<file path="config.mk">
export PLATFORM = ihp-sg13g2
export DESIGN_NAME = alu_issue_ctrl
export DESIGN_NICKNAME = d
export VERILOG_FILES = /design/src/rtl/alu_issue_ctrl.sv
export SDC_FILE = /design/constraint.sdc
export NUM_CORES = 1
export LEC_CHECK = 0
export ABC_AREA = 1
export BUFFER_PORTS_ARGS = -buffer_cell sg13g2_buf_2
export CAP_MARGIN = 10
export CORE_MARGIN = 35
export CORE_UTILIZATION = 35
export CTS_CLUSTER_SIZE = 4
export DETAILED_ROUTE_END_ITERATION = 16
export PLACE_DENSITY = 0.57
export SKIP_LAST_GASP = 1
export SLEW_MARGIN = 25
export SYNTH_ARGS = -nofsm -noshare
export SYNTH_HDL_FRONTEND = slang
export SYNTH_SLANG_ARGS = --single-unit
</file>
<file path="constraint.sdc">
create_clock -name clk -period 2.7 [get_ports clk]
set_input_delay 0.27 -clock clk [delete_from_list [all_inputs] [get_ports clk]]
set_output_delay 0.27 -clock clk [all_outputs]
set_load 0.005 [all_outputs]
</file>
<file path="src/rtl/alu_issue_ctrl.sv">
// Issue controller for a registered ALU: accepts one request, waits out the
// ALU latency, captures result/status and returns them on a response channel.
module alu_issue_ctrl #(
  parameter int WIDTH       = 16,
  parameter int ALU_LATENCY = 1
) (
  input  logic             clk,
  input  logic             rst,

  input  logic             req_valid,
  output logic             req_ready,
  input  logic [2:0]       req_op,
  input  logic [WIDTH-1:0] req_a,
  input  logic [WIDTH-1:0] req_b,

  output logic             resp_valid,
  input  logic             resp_ready,
  output logic [WIDTH-1:0] resp_result,
  output logic [1:0]       resp_status,
  output logic             resp_err,

  output logic [2:0]       alu_opcode,
  output logic [WIDTH-1:0] alu_in0,
  output logic [WIDTH-1:0] alu_in1,
  input  logic [WIDTH-1:0] alu_out,
  input  logic [1:0]       alu_status,

  output logic [15:0]      op_count,
  output logic [7:0]       err_count
);

  typedef enum logic [1:0] {
    IDLE = 2'd0,
    EXEC = 2'd1,
    RESP = 2'd2
  } state_t;

  localparam int              CNT_W    = 3;
  localparam logic [CNT_W-1:0] LAT_LOAD = CNT_W'(ALU_LATENCY);

  // Opcodes 000..100 are the only ones the ALU implements.
  function automatic logic op_supported(input logic [2:0] op);
    return op <= 3'b100;
  endfunction

  state_t           state_q;
  logic [CNT_W-1:0] wait_cnt_q;
  logic             req_ready_q;
  logic             resp_valid_q;
  logic [WIDTH-1:0] resp_result_q;
  logic [1:0]       resp_status_q;
  logic             resp_err_q;
  logic [2:0]       alu_opcode_q;
  logic [WIDTH-1:0] alu_in0_q;
  logic [WIDTH-1:0] alu_in1_q;
  logic [15:0]      op_count_q;
  logic [7:0]       err_count_q;

  logic req_fire;
  logic resp_fire;

  assign req_fire  = req_valid && req_ready_q;
  assign resp_fire = resp_valid_q && resp_ready;

  // NOTE: every state register below is updated with <= so all of them see
  // the pre-edge values of each other; a blocking = here would chain updates.
  always_ff @(posedge clk or posedge rst) begin
    if (rst) begin
      state_q       <= IDLE;
      wait_cnt_q    <= '0;
      req_ready_q   <= 1'b1;
      resp_valid_q  <= 1'b0;
      resp_result_q <= '0;
      resp_status_q <= '0;
      resp_err_q    <= 1'b0;
      alu_opcode_q  <= '0;
      alu_in0_q     <= '0;
      alu_in1_q     <= '0;
      op_count_q    <= '0;
      err_count_q   <= '0;
    end else begin
      case (state_q)
        IDLE: begin
          if (req_fire) begin
            req_ready_q <= 1'b0;
            if (op_supported(req_op)) begin
              alu_opcode_q <= req_op;
              alu_in0_q    <= req_a;
              alu_in1_q    <= req_b;
              wait_cnt_q   <= LAT_LOAD;
              state_q      <= EXEC;
            end else begin
              resp_result_q <= '0;
              resp_status_q <= '0;
              resp_err_q    <= 1'b1;
              resp_valid_q  <= 1'b1;
              if (err_count_q != 8'hFF) begin
                err_count_q <= err_count_q + 8'd1;
              end
              state_q <= RESP;
            end
          end
        end

        EXEC: begin
          // One extra edge beyond the ALU latency so alu_out is sampled settled.
          if (wait_cnt_q == '0) begin
            resp_result_q <= alu_out;
            resp_status_q <= alu_status;
            resp_err_q    <= 1'b0;
            resp_valid_q  <= 1'b1;
            state_q       <= RESP;
          end else begin
            wait_cnt_q <= wait_cnt_q - 1'b1;
          end
        end

        RESP: begin
          if (resp_fire) begin
            resp_valid_q <= 1'b0;
            req_ready_q  <= 1'b1;
            if (!resp_err_q) begin
              op_count_q <= op_count_q + 16'd1;
            end
            state_q <= IDLE;
          end
        end

        default: begin
          state_q      <= IDLE;
          req_ready_q  <= 1'b1;
          resp_valid_q <= 1'b0;
        end
      endcase
    end
  end

  assign req_ready   = req_ready_q;
  assign resp_valid  = resp_valid_q;
  assign resp_result = resp_result_q;
  assign resp_status = resp_status_q;
  assign resp_err    = resp_err_q;
  assign alu_opcode  = alu_opcode_q;
  assign alu_in0     = alu_in0_q;
  assign alu_in1     = alu_in1_q;
  assign op_count    = op_count_q;
  assign err_count   = err_count_q;

endmodule

</file>
==> metrics, run 1 <==
status finished with violations; violated checks max-fanout violations; worst rel slew slack 88.7%; CTS sink cnt 85; die area 42,200 µm²; Skew-Pair Late Insertion Delay 0.33 ns; total gr overflow 0; area grow syn2layout 26.9%; initial core utilization 35.9%; synth unique cells 26; commonest non-fill, non-tap cell in the layout buf_2; PostCTS Resize Cnt 0; smallest hold slack approximately 0.11 ns; switching share of power between 10% and 20%; Routed WL per cell 30.7 µm; combinational fraction of design power about 2.0%; hold path depth 3; Seq pwr share 66.6%; Yosys Warn Count 1; Routed Antenna Nets 0; Max VDD drop between 0.003 and 0.004 V; hold path endpoint resp_result[4]; Worst EP required 2.91 ns; CTS Hold Buffers Added 0; PwrDens ~310 nW/µm²; worst r2r src state_q[1]; CTS Buf Count 17; post-synthesis sequential area ratio between 60% and 70%; initial antenna violation count 0; routed via count approximately 2,600; Mapped Cells 306; Die Wd 205 µm; Worst R2R Setup Slack 1.19 ns; Tmin final 1.51 ns; largest fanout on the critical path 8; Critical Path AT ~1.7 ns; ant diodes 0; most frequent cells in the layout 138 x buf_2, 85 x dfrbpq_1, 51 x inv_1, 38 x nand2_1, 32 x mux2_1; CTS tree built; startpoint types flop; final WL 14,900 µm; LEAKAGE 656 nW; HP Class in2reg; CTS Buffer Depth 2; Setup-failing EPs final 0; post-CTS setup buffers 0; Core Area between 15,000 and 20,000 µm²; P_sw roughly 360 µW; PortBufs 136; post-route setup TNS 0 ns; GRT Overall Usage 4.67%; share of cells above drive strength 1 between 30% and 40%; number of well taps 0; max-fanout violation count 1; WS Path Type reg2reg; largest net degree at the start of global routing 17; number of global-route vias before repair 2,848; H-Tree Depth 4; Worst Reg-to-Reg Cells 11; endpoint class of the critical path flop; dpl hpwl approximately 12,000 µm; Slew Viols, Final 0; most used flip-flop cell after synthesis dfrbpq_1; DRC Markers 0; final worst-path cycle share 56.0%; detail-routed via count per cell 5.32; Fin Clk Skew a little under 0.003 ns; worst slew pin tran roughly 0.28 ns; MaxCap Viol Count 0; RD Place Congestion 0.551; internal power 2.17 mW; reg2reg end resp_result[7]; Synth Net Count between 300 and 400; Pre-antenna DRT Iters 4; hold wc startpoint alu_out[4]; root buffer cell buf_4; Hold Fails Final Rpt 0; first-pass GRT wire length 21,200 µm; # rows 35; Seq cells post-synth 85; die height 205 µm; Mapped Area 6410 µm²; # nets final between 500 and 600; FMAX 661 MHz; RSZ-0062 raised after global routing no; clock slew at reported path FFs 0.03 ns; First DRT Iteration DRCs 110; syn_area_per_cell 21.0 µm²; clock share of power 31.3%; Ports 137
-- kinds of logic after synthesis --
family | count (synthesis) | share of synthesized area (%)
compound gates | 39 | 5.60
mux | 32 | 9.05
flops | 85 | 64.9
simple gates | 86 | 11.4
buf+inv | 49 | 5.66
xor+xnor | 15 | 3.39
-- Yosys cell counts (2+ instances only) --
cell,n,area share (%)
nand4_1,2,0.34
dfrbpq_1,85,65
nand2_1,38,4.3
a21oi_1,11,1.6
nor2_1,15,1.7
nor3_1,3,0.42
inv_4,2,0.34
buf_8,3,1.1
xnor2_1,11,2.5
xor2_1,4,0.91
nor2b_1,3,0.42
and3_1,2,0.40
buf_4,3,0.68
nand2_2,4,0.68
nand3_1,10,1.4
nor2_2,3,0.51
mux2_1,32,9.1
inv_1,40,3.4
o21ai_1,26,3.7
nor2b_2,3,0.59
-- critical path: stages, from the launching register on --
cell and delay (ns):
dfrbpq_1 0.22, inv_4 0.05, nand2_1 0.05, inv_1 0.07, o21ai_1 0.06, inv_1 0.08, nor2b_2 0.10, nand3b_1 0.28
buf_1 0.21, buf_1 0.17, nand2_1 0.06, o21ai_1 0.05
-- layer usage --
metal	vias to the layer above	global-route usage [%]	routed length (µm)
Metal5	-	0	0
Metal4	0	0	21
Metal3	12	8.35	7380
Metal2	1163	10.5	7480
Metal1	1404	-	-
-- sequential cells by signal, summed over array words and instances (netlist names), 2 cells and up --
register     flops
alu_opcode       3
alu_in1         16
wait_cnt_q       3
err_count        8
state_q          2
resp_status      2
alu_in0         16
op_count        16
resp_result     16
-- metrics by stage --
stage,area (µm²),total power [mW],worst slack [ns],utilization (%),cells
2_1_floorplan,6410,1.72,0.751,-,306
4_1_cts,8140,2.56,1.15,45.6,485
3_5_place_dp,7690,1.76,1.10,43.1,457
5_1_grt,8140,2.61,0.983,45.6,485
6_report,8140,2.53,1.19,45.6,485
3_3_place_gp,7690,1.76,1.15,43.1,457
-- power by group through the flow --
stage / registers (mW) / clock network [mW] / logic (mW)
2_1_floorplan: 1.71 / 0 / 0.0163
3_3_place_gp: 1.70 / 0 / 0.0522
3_5_place_dp: 1.70 / 0 / 0.0526
4_1_cts: 1.68 / 0.820 / 0.0529
5_1_grt: 1.68 / 0.866 / 0.0573
6_report: 1.69 / 0.792 / 0.0518
-- area by class of cell --
| type | instances | area (µm²) |
|---|---|---|
| fill | 1048 | 9710 |
| clock inverter | 11 | 59.9 |
| timing repair buffer | 158 | 1400 |
| inverter | 42 | 240 |
| clock buffer | 17 | 392 |
| sequential | 85 | 4160 |
| multi-input combinational | 172 | 1890 |
-- worst max path at each step --
stage	startpoint	to	depth (start not counted)
final	state_q[1]	resp_result[7]	11
after global routing	state_q[1]	resp_result[7]	11
after CTS	state_q[0]	alu_in0[1]	6
after detailed placement	req_op[1]	alu_in0[7]	7
after global placement	req_op[1]	alu_in1[4]	7
after floorplan	rst	alu_in0[0]	1
No activity file was read; power rests on OpenSTA's default activity.
==> run 2, diff against run 1 <==
--- a/config.mk
+++ b/config.mk
@@ -12,7 +12,7 @@
 export CORE_UTILIZATION = 35
 export CTS_CLUSTER_SIZE = 4
 export DETAILED_ROUTE_END_ITERATION = 16
-export PLACE_DENSITY = 0.57
+export PLACE_DENSITY = 0.59
 export SKIP_LAST_GASP = 1
 export SLEW_MARGIN = 25
 export SYNTH_ARGS = -nofsm -noshare
==> constraint.sdc (replaced) <==
create_clock -name clk -period 1.3 [get_ports clk]
set_input_delay 0.13 -clock clk [delete_from_list [all_inputs] [get_ports clk]]
set_output_delay 0.13 -clock clk [all_outputs]
set_load 0.005 [all_outputs]
==> metrics, run 2 (synthesis results as in run 1) <==
status finished with violations; violated checks max-fanout violations; final WL 15,800 µm (+6.0%); clock slew at reported path FFs 0.03 ns (about the same); initial core utilization 35.9% (unchanged); first-pass GRT wire length 22,300 µm (+5.0%); area grow syn2layout 42.8%; smallest hold slack 0.0988 ns (-0.00851 ns); Tmin final 1.16 ns; Metal3 routed WL 7320 µm (-0.87%); MaxCap Viol Count 0 (unchanged); RSZ-0062 raised after global routing no; Crit. Startpoint req_op[1]; ant diodes 0 (unchanged); # rows 35 (unchanged); worst r2r src state_q[0]; Filler Cell Count 974 (-7.1%); area of the multi-input gates 1890 µm² (unchanged); dpl cells 467 (+2.2%); Skew-Pair Late Insertion Delay 0.34 ns (about the same); RD Place Congestion 0.544 (-1.3%); FMAX 859 MHz; GRT Overall Usage 4.89% (+0.22 points); worst slew pin tran 0.228 ns (-0.0543 ns); # nets final 598 (+12%); root buffer cell buf_4; Hold Fails Final Rpt 0 (unchanged); WS Path Type in2reg; number of global-route vias before repair 2,986 (+4.8%); largest fanout on the critical path 8 (unchanged); Critical Path AT 1.38 ns (-0.34 ns); max-fanout violation count 1 (unchanged); DRC Markers 0 (unchanged); Routed WL per cell 28.7 µm (-6.5%); Pre-antenna DRT Iters 4 (unchanged); commonest non-fill, non-tap cell in the layout buf_2; Worst R2R Setup Slack 0.15 ns (-1.04 ns); endpoint class of the critical path flop; number of well taps 0 (unchanged); First DRT Iteration DRCs 77 (-30%); Place WS 0.0113 ns (-1.09 ns); CTS tree built; startpoint types input pin; total gr overflow 0 (unchanged); CTS Buffer Depth 2 (unchanged); CTS Buf Count 17 (unchanged); Routed Antenna Nets 0 (unchanged); Top Metal Used Metal4; share of cells above drive strength 1 32.2% (-2.5 points); most frequent cells in the layout 138 x buf_2, 85 x dfrbpq_1, 53 x dlygate4sd3_1, 50 x inv_1, 38 x nand2_1; die height 205 µm (unchanged); Core Area 17,800 µm² (unchanged); Worst EP required 1.52 ns (-1.39 ns); Fin Clk Skew 0.00589 ns (+0.00297 ns); Setup-failing EPs final 0 (unchanged); die area 42,200 µm² (unchanged); detail-routed via count per cell 4.98 (-6.4%); final std cells w/o fill 550 (+13%); Ports 137 (unchanged); Slew Viols, Final 0 (unchanged); post-route setup TNS 0 ns (unchanged); largest net degree at the start of global routing 17 (unchanged); HP Class in2reg; PostCTS Resize Cnt 0 (unchanged); final worst-path cycle share slightly below 90%; Die Wd 205 µm (unchanged); post-route setup slack 0.136 ns (-1.05 ns); WL Metal4 74 µm (+250%); routed via count 2,737 (+6.1%); Max VDD drop 0.00805 V (+100%); initial antenna violation count 0 (unchanged); LEAKAGE 615 nW (-6.2%); CTS sink cnt 85 (unchanged); PwrDens 584 nW/µm² (+88%); Reg area 4160 µm² (unchanged); worst rel slew slack 90.9% (+2.2 points); dpl hpwl 12,400 µm (+0.84%); H-Tree Depth 4 (unchanged); hold wc startpoint req_valid; PortBufs 136 (unchanged); Routed Metal2 length 8380 µm (+12%)
run 2: timing repair:
action	in CTS	in global routing
setup endpoints to repair	0	18
endpoints found under the hold margin	53	0
setup buffers	0	2
hold buffers	53	0
run 2: area by class of cell:
type	instances	area share, %
clock inverter	11	0.654
timing repair buffer	223	26.4
clock buffer	17	4.28
inverter	42	2.63
sequential	85	45.5
multi-input combinational	172	20.6
run 2: metrics by stage:
| stage | total power, mW | util [%] | cell area [µm²] |
|---|---|---|---|
| final | 5.35 | 51.3 | 9160 |
| after global routing | 5.51 | 51.3 | 9160 |
| after CTS | 5.40 | 51.2 | 9140 |
| after detailed placement | 3.65 | 43.8 | 7820 |
| after global placement | 3.65 | 43.8 | 7820 |
| after floorplan | 3.57 | - | 6420 |
run 2: routing by layer:
metal | global-route usage, % | up-vias
Metal4 | 0.0618 | 0
Metal3 | 8.07 | 10
Metal2 | 11.8 | 1184
Metal1 | - | 1543
Metal5 | 0 | -
run 2: path summary, 6_finish.rpt:
kind	endpoint	cells past startpoint
worst max-delay path	alu_in0[11]	8
worst min-delay path	req_ready	4
worst max register to register	alu_in0[11]	6
worst min register to register	wait_cnt_q[2]	2
max in group asynchronous	resp_result[15]	4
min in group asynchronous	alu_in1[4]	3
run 2: critical path, cell delays in order:
cell	delay, ns
dlygate4sd3_1	0.37
buf_2	0.08
inv_1	0.04
a21oi_1	0.12
nor2_2	0.16
buf_2	0.16
buf_4	0.15
mux2_1	0.17
run 2: power breakdown:
| group | switching, mW | internal (mW) |
|---|---|---|
| clock network | 0.685 | 0.953 |
| logic | 0.0701 | 0.141 |
| registers | 0 | 3.50 |
